$ cat src/rtl/qam_pkg.sv
// Shared definitions for the QAM-16 transmit chain.
//   DATA_W_DEF     : default signed I/Q sample width
//   MAX_FACTOR_DEF : default largest upsampling ratio
//   state_e        : upsampler control state (IDLE / EMIT)
//   clamp_factor   : maps a requested ratio onto the supported range 1..max_f
package qam_pkg;

    localparam int unsigned DATA_W_DEF     = 4;
    localparam int unsigned MAX_FACTOR_DEF = 16;

    typedef enum logic [0:0] {
        IDLE = 1'b0,
        EMIT = 1'b1
    } state_e;

    // 0 and 1 both mean pass-through; anything above max_f saturates.
    function automatic int unsigned clamp_factor(input int unsigned req,
                                                 input int unsigned max_f);
        if (req < 2) begin
            return 1;
        end else if (req > max_f) begin
            return max_f;
        end else begin
            return req;
        end
    endfunction

endpackage

$ cat src/rtl/upsample_phase_ctr.sv
// Phase counter for the I/Q upsampler.
// Holds the effective factor F of the current symbol and counts phases 0..F-1.
//   clk_i         : clock, rising edge
//   rst_i         : asynchronous active-high reset
//   load_i        : start a new symbol (phase = 0, F = load_factor_i)
//   load_factor_i : clamped factor to latch on load (1..MAX_FACTOR)
//   advance_i     : current phase consumed downstream
//   last_o        : current phase is F-1
module upsample_phase_ctr #(
    parameter int unsigned FACTOR_W = 5
) (
    input  logic                clk_i,
    input  logic                rst_i,
    input  logic                load_i,
    input  logic [FACTOR_W-1:0] load_factor_i,
    input  logic                advance_i,
    output logic                last_o
);

    logic [FACTOR_W-1:0] phase_q, phase_d;
    logic [FACTOR_W-1:0] f_q, f_d;

    assign last_o = (phase_q == f_q - FACTOR_W'(1));

    always_comb begin
        phase_d = phase_q;
        f_d     = f_q;
        if (load_i) begin
            // Load wins over advance: on a back-to-back edge the old last phase
            // is consumed and the new symbol starts at phase 0.
            phase_d = '0;
            f_d     = load_factor_i;
        end else if (advance_i) begin
            phase_d = last_o ? '0 : phase_q + FACTOR_W'(1);
        end
    end

    // F resets to 1 so last_o is well defined while idle.
    always_ff @(posedge clk_i or posedge rst_i) begin
        if (rst_i) begin
            phase_q <= '0;
            f_q     <= FACTOR_W'(1);
        end else begin
            phase_q <= phase_d;
            f_q     <= f_d;
        end
    end

endmodule

$ cat src/rtl/iq_upsampler_stream.sv
// I/Q upsampler with valid/ready handshakes on both sides.
// Each accepted symbol is emitted as F output beats, either zero-stuffed
// (symbol on phase 0, zeros after) or sample-and-hold (symbol on every phase).
//   clk, reset            : clock (rising edge), asynchronous active-high reset
//   factor, hold_mode     : ratio and mode, sampled only on symbol accept
//   in_valid/in_ready     : input handshake; iin/qin signed symbol
//   out_valid/out_ready   : output handshake; iup/qup signed samples
//   sym_start             : high on phase 0 of each symbol
//   underflow             : one-cycle pulse when a symbol ends with no successor
module iq_upsampler_stream
    import qam_pkg::*;
#(
    parameter int unsigned DATA_W     = DATA_W_DEF,
    parameter int unsigned MAX_FACTOR = MAX_FACTOR_DEF,
    parameter int unsigned FACTOR_W   = $clog2(MAX_FACTOR + 1)
) (
    input  logic                clk,
    input  logic                reset,
    input  logic [FACTOR_W-1:0] factor,
    input  logic                hold_mode,
    input  logic                in_valid,
    output logic                in_ready,
    input  logic [DATA_W-1:0]   iin,
    input  logic [DATA_W-1:0]   qin,
    output logic                out_valid,
    input  logic                out_ready,
    output logic [DATA_W-1:0]   iup,
    output logic [DATA_W-1:0]   qup,
    output logic                sym_start,
    output logic                underflow
);

    state_e              state_q, state_d;
    logic                mode_q, mode_d;
    logic [DATA_W-1:0]   isym_q, isym_d;
    logic [DATA_W-1:0]   qsym_q, qsym_d;
    logic [DATA_W-1:0]   iup_q, iup_d;
    logic [DATA_W-1:0]   qup_q, qup_d;
    logic                sym_start_q, sym_start_d;
    logic                underflow_q, underflow_d;

    logic                last;
    logic                accept;
    logic                advance;
    logic [FACTOR_W-1:0] factor_eff;

    assign factor_eff = FACTOR_W'(clamp_factor(32'(factor), MAX_FACTOR));

    assign out_valid = (state_q == EMIT);
    // Combinational from out_ready so the next symbol can be taken on the same
    // edge that consumes the last phase of the current one.
    assign in_ready  = !reset && ((state_q == IDLE) || (last && out_ready));
    assign accept    = in_valid && in_ready;
    assign advance   = out_valid && out_ready;

    assign iup       = iup_q;
    assign qup       = qup_q;
    assign sym_start = sym_start_q;
    assign underflow = underflow_q;

    upsample_phase_ctr #(
        .FACTOR_W (FACTOR_W)
    ) u_phase_ctr (
        .clk_i         (clk),
        .rst_i         (reset),
        .load_i        (accept),
        .load_factor_i (factor_eff),
        .advance_i     (advance),
        .last_o        (last)
    );

    always_comb begin
        state_d     = state_q;
        mode_d      = mode_q;
        isym_d      = isym_q;
        qsym_d      = qsym_q;
        iup_d       = iup_q;
        qup_d       = qup_q;
        sym_start_d = sym_start_q;
        underflow_d = 1'b0;

        if (accept) begin
            state_d     = EMIT;
            mode_d      = hold_mode;
            isym_d      = iin;
            qsym_d      = qin;
            iup_d       = iin;
            qup_d       = qin;
            sym_start_d = 1'b1;
        end else if (advance && last) begin
            state_d     = IDLE;
            iup_d       = '0;
            qup_d       = '0;
            sym_start_d = 1'b0;
            underflow_d = 1'b1;
        end else if (advance) begin
            iup_d       = mode_q ? isym_q : '0;
            qup_d       = mode_q ? qsym_q : '0;
            sym_start_d = 1'b0;
        end
    end

    always_ff @(posedge clk or posedge reset) begin
        if (reset) begin
            state_q     <= IDLE;
            mode_q      <= 1'b0;
            isym_q      <= '0;
            qsym_q      <= '0;
            iup_q       <= '0;
            qup_q       <= '0;
            sym_start_q <= 1'b0;
            underflow_q <= 1'b0;
        end else begin
            state_q     <= state_d;
            mode_q      <= mode_d;
            isym_q      <= isym_d;
            qsym_q      <= qsym_d;
            iup_q       <= iup_d;
            qup_q       <= qup_d;
            sym_start_q <= sym_start_d;
            underflow_q <= underflow_d;
        end
    end

endmodule

$ cat config.mk
export PLATFORM = asap7
export DESIGN_NAME = iq_upsampler_stream
export DESIGN_NICKNAME = d
export VERILOG_FILES = /design/src/rtl/qam_pkg.sv /design/src/rtl/upsample_phase_ctr.sv /design/src/rtl/iq_upsampler_stream.sv
export SDC_FILE = /design/constraint.sdc
export NUM_CORES = 1
export LEC_CHECK = 0
export ABC_CLOCK_PERIOD_IN_PS = 210
export BUFFER_PORTS_ARGS = -buffer_cell BUFx2_ASAP7_75t_R
export CAP_MARGIN = 15
export CORE_MARGIN = 2.5
export CORE_UTILIZATION = 52
export CORNER = BC
export CTS_CLUSTER_DIAMETER = 5
export DETAILED_ROUTE_END_ITERATION = 8
export MAX_ROUTING_LAYER = M5
export PLACE_DENSITY = 0.78
export SKIP_CTS_REPAIR_TIMING = 1
export SLEW_MARGIN = 40
export SYNTH_ARGS = -nofsm -noshare
export SYNTH_HDL_FRONTEND = slang
export SYNTH_SLANG_ARGS = --single-unit
export TNS_END_PERCENT = 50
$ cat constraint.sdc
# times in ps, capacitances in fF
create_clock -name clk -period 210 [get_ports clk]
set_input_delay 10.5 -clock clk [delete_from_list [all_inputs] [get_ports clk]]
set_output_delay 10.5 -clock clk [all_outputs]
set_load 0.5 [all_outputs]
==> results of run 1 <==
-- worst paths after layout --
path	start	to	slack [ps]	depth (start not counted)
worst max-delay path	u_phase_ctr.f_q[4]	in_ready	-33	8
worst min-delay path	factor[4]	u_phase_ctr.f_q[4]	5	4
worst max register to register	u_phase_ctr.f_q[4]	underflow	-27	9
worst min register to register	qsym_q[0]	qsym_q[0]	39	1
max in group asynchronous	reset	u_phase_ctr.f_q[0]	155	4
min in group asynchronous	reset	u_phase_ctr.phase_q[1]	6	4
-- layer usage --
layer,routed length [um],global-route usage,part of all wire
M3,273,0.0863,0.48
M7,0,-,0
M4,84,0.0267,0.15
M6,0,-,0
M2,186,0.0896,0.33
M5,21,0.0177,0.037
-- sequential cells by signal (all words and copies together), names as in the netlist --
name,flops
u_phase_ctr.f_q,5
mode_q,1
out_valid,1
qup,4
underflow,1
iup,4
u_phase_ctr.phase_q,5
sym_start,1
qsym_q,4
isym_q,4
-- worst max-delay path: cells and delay by family (launching register included) --
kind	cells	cell delay, ps
DFF	1	47
AOI/OAI and AO/OA	3	59
and+or+nand+nor	1	27
xor gates and xnor gates	1	16
buffers and inverters	3	44
-- cells by family (layout without fill, tap and decap cells) --
logic type | after synthesis | in the layout
xor+xnor | 6 | 6
simple gates | 44 | 44
other cells | 1 | 30
compound gates | 67 | 67
buf+inv | 43 | 105
flops | 30 | 30
-- cell usage in the layout, fill, tap and decap left out --
cell type | Yosys | final
AND4x1 | 3 | 3
OA21x2 | 2 | 2
BUFx6f | 4 | 6
AO21x1 | 13 | 13
OR3x1 | 19 | 19
AND2x2 | 10 | 10
BUFx8 | 0 | 1
OAI21x1 | 5 | 5
NOR2x1 | 3 | 2
OA33x2 | 1 | 1
XNOR2x1 | 3 | 3
INVx1 | 31 | 31
NOR2x2 | 0 | 1
AO32x1 | 1 | 1
BUFx2 | 6 | 43
OA211x2 | 25 | 25
AO211x2 | 1 | 1
AOI21x1 | 18 | 18
TIEHIx1 | 1 | 30
DFFASRHQNx1 | 30 | 30
BUFx12 | 0 | 1
AND3x1 | 6 | 6
XNOR2x2 | 1 | 1
XOR2x2 | 2 | 2
NAND2x1 | 2 | 2
NAND3x1 | 1 | 1
AOI211x1 | 1 | 1
BUFx3 | 2 | 23
-- power breakdown --
part           leakage (nW)  internal (W)  switching (W)  total [W]
registers              3.48      0.000352      0.0000876   0.000440
clock network         0.641     0.0000912      0.0000747   0.000166
logic                  14.9      0.000420       0.000330   0.000749
total                  19.0      0.000863       0.000492    0.00136
-- area by class of cell --
type / count / area, um2 / area share
Multi-Input combinational cell: 117 / 12.6 / 0.366
Sequential cell: 30 / 11.4 / 0.329
Timing Repair Buffer: 66 / 5.58 / 0.162
Tap cell: 50 / 1.46 / 0.0422
Inverter: 31 / 1.36 / 0.0392
Tie cell: 30 / 1.31 / 0.0380
Clock buffer: 8 / 0.846 / 0.0245
-- metrics by stage --
stage	instance area [um2]	util	hold WS, ps	setup TNS, ps
global placement	32.0	0.670	38.8	-23.9
floorplan	27.8	-	27.2	-584
CTS	32.8	0.688	-2.42	-204
global route	34.6	0.724	4.02	-718
detailed placement	32.0	0.670	39.2	-85.7
finish	34.6	0.724	4.95	-580
==> impl_metrics.csv, run 1 <==
group,metric,value,unit
setup_path,worst_path_most_repeated_cell,"BUFx3",
placed_design,finalWeightedCongestion,0.572,
floorplan,dieArea,148,um2
layout,fill_cells,274,
layout,drive_above_1_share,0.415,
pwr,peakVddDrop,7.51,mV
floorplan,rows,25,
logic_synthesis,syn-cell-area,26.6,um2
logic_synthesis,synthTopCellsByCount,"INVx1 (31), DFFASRHQNx1 (30), OA211x2 (25)",
setup_path,cp-end-kind,"output port",
detailed_routing,wl_per_cell,1.70,um
logic_synthesis,synth_comb_area_leader,"compound AO/OA/AOI/OAI gates",
status,status,"finished, violations left",
logic_synthesis,synthTopCellsByArea,"DFFASRHQNx1 (43%), OA211x2 (11%), AOI21x1 (7.9%)",
logic_synthesis,synth_area_leader_cell,"DFFASRHQNx1",
clock_tree,cts_tree,"done",
detailed_routing,ant_nets,0,
global_route,grt_start_max_net_pins,32,
layout,syn2layout_area_growth,30.2,%
sta,period_share,1.16,
status,violations,"setup timing",
logic_synthesis,synth.most_common_cell,"INVx1",
logic_synthesis,yosys_warnings,1,
sta,setup_ws,-33.0,ps
setup_path,worst_path_largest_cell_delay,47,ps
floorplan,core_area,47.7,um2
clock_tree,root_buffer,"BUFx2",
clock_tree,cts_max_level,2,
sta,drv_slew,0,
clock_tree,numCtsBuffers,5,
placed_design,dp.final_hpwl,417,um
setup_path,start_kind,"flip-flop",
sta,finalHoldViolCount,0,
setup_path,worstPathMaxFanout,8,
layout,insertedDiodeCount,0,
setup_path,crit_arrival,233,ps
floorplan,die_x,12.1,um
setup_path,required,200,ps
detailed_routing,drt_iter0_markers,34,
sta,setup_viol,27,
sta,relSlewSlack,0.747,
layout,final_cells,332,
logic_synthesis,synth_ff_type,"DFFASRHQNx1",
pwr,total_power,0.00136,W
logic_synthesis,synth-compound-area-share,0.287,
clock_tree,clk_pin_slew,20,ps
sta,worst_pin_slew,80.9,ps
logic_synthesis,synth.yosys.seq_area_share,0.428,
layout,final_nets,299,
detailed_routing,drc,0,
setup_path,critical_path.slowest_cell,"DFFASRHQNx1",
floorplan,pin_count,30,
global_route,grt-ovfl-total,0,
hold_path,hp-class,"primary input to flip-flop",
placed_design,post-place-ws,-7.51,ps
pwr,power.leakage,19.0,nW
logic_synthesis,synthCells,191,
clock_tree,clk_latency,37,ps
sta,skew,3.24,ps
floorplan,die_h,12.1,um
placed_design,port_buffers,29,
sta,rsz0062_at_grt,"true",
setup_path,worst-setup-path-type,"flip-flop to output port",
setup_path,cp_cell_sequence,"BUFx3 > XNOR2x1 > AND4x1 > AO211x2 > OA211x2 > BUFx6f > OA21x2 > BUFx3",
detailed_routing,num_vias,2041,
sta,fin_crit,243,ps
floorplan,initial_core_util,0.556,
detailed_routing,via_per_inst,6.15,
placed_design,place_inst,305,
logic_synthesis,avgSynthCellArea,0.139,um2
logic_synthesis,synthXorXnorAreaFrac,0.0379,
sta,max_freq,4.11,GHz
logic_synthesis,synth_fa_ha_area_frac,0,
job,drv_cap,0,
logic_synthesis,ys_async_sr_fraction,1.00,
detailed_routing,first_pass_iters,3,
clock_tree,cts_max_path_buffers,2,
clock_tree,cts.sinks,30,
global_route,grt_pass1_wl,857,um
global_route,grt_pass1_vias,1821,
global_route,gr-usage-all-layers,0.0586,
detailed_routing,wirelength,566,um
logic_synthesis,synthDominantCellAreaShare,0.428,
pwr,power_density,39200,nW/um2
logic_synthesis,ys_ff_latch,30,
logic_synthesis,synth_cell_types,25,
logic_synthesis,synthSimpleGateAreaFrac,0.149,
Power figures use the tool's default switching activity.
==> run 2: changes to the inputs <==
--- a/config.mk
+++ b/config.mk
@@ -5,16 +5,17 @@
 export SDC_FILE = /design/constraint.sdc
 export NUM_CORES = 1
 export LEC_CHECK = 0
-export ABC_CLOCK_PERIOD_IN_PS = 210
+export ABC_CLOCK_PERIOD_IN_PS = 250
 export BUFFER_PORTS_ARGS = -buffer_cell BUFx2_ASAP7_75t_R
 export CAP_MARGIN = 15
 export CORE_MARGIN = 2.5
-export CORE_UTILIZATION = 52
+export CORE_UTILIZATION = 57
 export CORNER = BC
 export CTS_CLUSTER_DIAMETER = 5
 export DETAILED_ROUTE_END_ITERATION = 8
 export MAX_ROUTING_LAYER = M5
-export PLACE_DENSITY = 0.78
+export PLACE_DENSITY = 0.81
+export SETUP_SLACK_MARGIN = 5.0
 export SKIP_CTS_REPAIR_TIMING = 1
 export SLEW_MARGIN = 40
 export SYNTH_ARGS = -nofsm -noshare
==> constraint.sdc (replaced) <==
# times in ps, capacitances in fF
create_clock -name clk -period 250 [get_ports clk]
set_input_delay 12.5 -clock clk [delete_from_list [all_inputs] [get_ports clk]]
set_output_delay 12.5 -clock clk [all_outputs]
set_load 0.5 [all_outputs]
==> impl_metrics.csv, run 2 (same netlist as run 1, synthesis figures left out) <==
group,metric,value,unit
status,status,"finished, final reports clean",
setup_path,worst-setup-path-type,"flip-flop to output port",
detailed_routing,first_pass_iters,3,
setup_path,r2r-start,"u_phase_ctr.f_q[2]",
layout,postLayoutCoreUtil,0.755,
floorplan,dieArea,140,um2
sta,relSlewSlack,0.788,
global_route,grt-ovfl-total,0,
sta,period_share,0.974,
global_route,grt_pass1_vias,1632,
setup_path,worstPathMaxFanout,6,
global_route,globalRoutem2Util,0.0994,
floorplan,rows,24,
sta,fin_crit,244,ps
sta,max_freq,4.11,GHz
job,drv_cap,0,
floorplan,die_h,11.8,um
layout,insertedDiodeCount,0,
clock_tree,clk_latency,37,ps
pwr,peakVddDrop,5.34,mV
layout,syn2layout_area_growth,24.4,%
layout,drive_above_1_share,0.387,
detailed_routing,drc,0,
clock_tree,clk_pin_slew,22,ps
placed_design,dp.final_hpwl,398,um
detailed_routing,num_vias,1950,
sta,setup_viol,0,
sta,worst_pin_slew,67.9,ps
clock_tree,cts_tree,"done",
floorplan,die_x,11.8,um
layout,top_regs,"u_phase_ctr.f_q: 5 flops, u_phase_ctr.phase_q: 5 flops",
placed_design,port_buffers,29,
clock_tree,cts_max_path_buffers,2,
detailed_routing,via_per_inst,6.15,
sta,skew,3.10,ps
hold_path,hp-class,"primary input to async pin",
setup_path,start_kind,"flip-flop",
sta,finalHoldViolCount,0,
setup_path,crit_arrival,231,ps
pwr,power_density,31500,nW/um2
layout,final_common_cell,"BUFx2",
global_route,busiest_layer,"M2",
global_route,gr-usage-all-layers,0.0595,
sta,rsz0062_at_grt,"true",
placed_design,finalWeightedCongestion,0.560,
floorplan,core_area,43.7,um2
layout,layout_common_cells,"BUFx2 (40), INVx1 (31), DFFASRHQNx1 (30), TIEHIx1 (30), OA211x2 (25)",
layout,final_nets,287,
clock_tree,root_buffer,"BUFx2",
floorplan,pin_count,30,
detailed_routing,drt_iter0_markers,49,
global_route,grt_pass1_wl,803,um
global_route,grt_start_max_net_pins,32,
setup_path,required,238,ps
layout,fin_area,33.0,um2
setup_path,cp-end-kind,"output port",
clock_tree,numCtsBuffers,5,
clock_tree,cts_max_level,2,
pwr,power.leakage,17.4,nW
placed_design,placed_area,31.0,um2
global_route,grt_use_m3,0.0799,
sta,tns,0,ps
detailed_routing,ant_nets,0,
global_route,m4_usage,0.0330,
sta,drv_slew,0,
detailed_routing,wl_per_cell,1.64,um
clock_tree,cts.sinks,30,
setup_path,startpoint,"u_phase_ctr.f_q[1]",
detailed_routing,wirelength,520,um
floorplan,initial_core_util,0.607,
==> run 2: metal layers <==
| layer | routed length (um) | share of wire |
|---|---|---|
| M7 | 0 | 0 |
| M6 | 0 | 0 |
| M5 | 15 | 0.029 |
| M4 | 86 | 0.17 |
| M3 | 237 | 0.46 |
| M2 | 181 | 0.35 |
==> run 2: layout make-up <==
cell class | instances | area [um2]
Clock buffer | 6 | 0.539
Clock inverter | 1 | 0.0729
Inverter | 31 | 1.36
Fill cell | 219 | 10.7
Multi-Input combinational cell | 117 | 12.6
Sequential cell | 30 | 11.4
Tie cell | 30 | 1.31
Tap cell | 48 | 1.40
Timing Repair Buffer | 54 | 4.39
==> run 2: path summary, 6_finish.rpt <==
check	end	slack (ps)	cells past startpoint
setup / recovery	in_ready	6	7
hold / removal	qup[0]	2	3
setup reg to reg	u_phase_ctr.f_q[3]	15	8
hold reg to reg	sym_start	39	1
max in group asynchronous	u_phase_ctr.f_q[0]	211	3
min in group clk	iup[3]	2	4
==> run 2: worst max-delay path: stages (launching register included) <==
cell and delay [ps]:
DFFASRHQNx1 55, AND3x2 28, AND4x1 27, AO211x2 19, OA211x2 22, BUFx6f 14
OA21x2 15, BUFx3 12
==> run 2: through the flow <==
stage | hold slack [ps] | setup slack, ps | power [W] | cells
after floorplan | 29.2 | 9.66 | 0.000822 | 220
after global placement | 38.2 | 26.5 | 0.000901 | 293
after detailed placement | 38.5 | 25.2 | 0.000908 | 293
after CTS | 0.162 | -13.0 | 0.00101 | 300
after global routing | 0.707 | -1.06 | 0.00108 | 317
final | 1.85 | 6.44 | 0.00104 | 317
==> run 2: power by group <==
part	switching, W	internal, W
registers	0.0000823	0.000296
logic	0.000250	0.000305
clock network	0.0000596	0.0000468
==> run 3: changes to the inputs <==
--- a/config.mk
+++ b/config.mk
@@ -6,18 +6,17 @@
 export NUM_CORES = 1
 export LEC_CHECK = 0
 export ABC_CLOCK_PERIOD_IN_PS = 250
-export BUFFER_PORTS_ARGS = -buffer_cell BUFx2_ASAP7_75t_R
 export CAP_MARGIN = 15
 export CORE_MARGIN = 2.5
-export CORE_UTILIZATION = 57
+export CORE_UTILIZATION = 60
 export CORNER = BC
 export CTS_CLUSTER_DIAMETER = 5
 export DETAILED_ROUTE_END_ITERATION = 8
+export DONT_BUFFER_PORTS = 1
 export MAX_ROUTING_LAYER = M5
-export PLACE_DENSITY = 0.81
+export PLACE_DENSITY = 0.78
 export SETUP_SLACK_MARGIN = 5.0
 export SKIP_CTS_REPAIR_TIMING = 1
-export SLEW_MARGIN = 40
 export SYNTH_ARGS = -nofsm -noshare
 export SYNTH_HDL_FRONTEND = slang
 export SYNTH_SLANG_ARGS = --single-unit
==> impl_metrics.csv, run 3 (same netlist as run 1, synthesis figures left out) <==
group,metric,value,unit
pwr,p_clk_frac,0.133,
pwr,pwr-share-seq,0.365,
sta,setup_viol,0,
global_route,grt-ovfl-total,0,
layout,fill_cells,203,
detailed_routing,drc,0,
pwr,p_int,0.000648,W
pwr,p_sw,0.000393,W
detailed_routing,first_pass_iters,4,
hold_path,hp-class,"primary input to flip-flop",
global_route,grt_use_m3,0.0881,
placed_design,port_buffers,0,
setup_path,cp_cell_sequence,"XOR2x2 > AND4x1 > AO211x2 > OA211x2 > BUFx6f > OA21x2",
global_route,grt_start_max_net_pins,32,
sta,rsz0062_at_grt,"false",
detailed_routing,ant_nets,0,
sta,drv_slew,0,
sta,fin_crit,238,ps
layout,insertedDiodeCount,0,
placed_design,dp.final_hpwl,421,um
clock_tree,cts_tree,"done",
pwr,power.leakage,16.2,nW
job,drv_cap,0,
detailed_routing,drt_iter0_markers,75,
pwr,power_density,33200,nW/um2
setup_path,required,238,ps
clock_tree,cts.sinks,30,
layout,final_common_cell,"INVx1",
floorplan,pin_count,30,
clock_tree,clk_latency,37,ps
global_route,globalRoutem2Util,0.0999,
setup_path,timing.rr.end,"u_phase_ctr.f_q[0]",
clock_tree,clk_pin_slew,22,ps
floorplan,rows,23,
detailed_routing,via_per_inst,6.76,
clock_tree,cts_max_path_buffers,2,
hold_path,hold-path-cell-count,4,
global_route,gr-usage-all-layers,0.0637,
setup_path,r2r_cells,8,
setup_path,crit_arrival,226,ps
sta,skew,3.34,ps
placed_design,finalWeightedCongestion,0.563,
floorplan,dieArea,136,um2
sta,finalHoldViolCount,0,
setup_path,r2r-start,"u_phase_ctr.phase_q[4]",
setup_path,crit_end,"in_ready",
detailed_routing,wl_per_cell,1.91,um
setup_path,cp-end-kind,"output port",
detailed_routing,num_vias,1975,
setup_path,r2r_setup_slack,17,ps
pwr,peakVddDrop,11.0,mV
layout,layout_common_cells,"INVx1 (31), DFFASRHQNx1 (30), TIEHIx1 (30)",
layout,final_cells,292,
layout,drive_above_1_share,0.325,
pwr,total_power,0.00104,W
setup_path,start_kind,"flip-flop",
layout,fin_area,31.4,um2
pwr,share_comb_of_total_power,0.502,
floorplan,initial_core_util,0.649,
layout,final_nets,263,
clock_tree,cts_max_level,2,
status,status,"finished, final reports clean",
global_route,grt_pass1_vias,1729,
layout,top_regs,"u_phase_ctr.f_q: 5 flops, u_phase_ctr.phase_q: 5 flops",
layout,syn2layout_area_growth,18.1,%
sta,period_share,0.952,
sta,max_freq,4.20,GHz
floorplan,core_area,40.9,um2
floorplan,die_h,11.7,um
placed_design,place_inst,261,
setup_path,worst_path_largest_cell_delay,56,ps
setup_path,worst-setup-path-type,"flip-flop to output port",
global_route,busiest_layer,"M2",
setup_path,critical_path.slowest_cell,"DFFASRHQNx1",
floorplan,die_x,11.7,um
pwr,sw_frac_of_total,0.378,
global_route,m4_usage,0.0406,
sta,relSlewSlack,0.777,
global_route,grt_pass1_wl,864,um
sta,worst_pin_slew,71.5,ps
placed_design,placed_area,28.6,um2
setup_path,startpoint,"u_phase_ctr.phase_q[4]",
clock_tree,root_buffer,"BUFx2",
clock_tree,numCtsBuffers,5,
detailed_routing,wirelength,558,um
setup_path,worstPathMaxFanout,8,
run 3: per-layer routing:
layer / vias to the layer above / wire length, um
M7: - / 0
M6: 0 / 0
M5: 0 / 11
M4: 12 / 111
M3: 163 / 259
M2: 1066 / 176
M1: 734 / -
run 3: worst max-delay path: cells and delay by family, from the launching register on:
| family | cells | cell delay, ps |
|---|---|---|
| compound gates | 3 | 60 |
| buf+inv | 1 | 15 |
| xor+xnor | 1 | 31 |
| flops | 1 | 56 |
| simple gates | 1 | 26 |
run 3: worst min path at each step:
stage | from | endpoint | slack [ps]
floorplan | iin[0] | isym_q[0] | 29
global placement | out_ready | sym_start | 28
detailed placement | out_ready | sym_start | 27
CTS | out_ready | sym_start | -15
global route | qin[2] | qsym_q[2] | 1
finish | iin[0] | isym_q[0] | 2
run 3: layout make-up:
class	instances	area (um2)	share of cell area
tap	46	1.34	0.0428
inverter	31	1.36	0.0432
tie	30	1.31	0.0418
sequential	30	11.4	0.363
clock buffer	8	0.846	0.0270
multi-input combinational	117	12.6	0.401
timing repair buffer	30	2.55	0.0814
run 3: power groups by stage:
stage	sequential, W	clock (W)	combinational [W]
after detailed placement	0.000389	0	0.000485
after global placement	0.000386	0	0.000476
after floorplan	0.000371	0	0.000451
after global routing	0.000385	0.000144	0.000548
final	0.000380	0.000139	0.000522
after CTS	0.000383	0.000139	0.000486
run 3: through the flow:
stage	utilization	hold slack, ps	setup TNS, ps	setup slack (ps)
final	0.767	1.89	0	11.9
after global routing	0.767	1.01	0	3.96
after CTS	0.721	-14.6	-1.37	-1.37
after detailed placement	0.700	27.4	0	23.6
after global placement	0.700	27.7	0	26.0
after floorplan	-	29.2	0	9.66
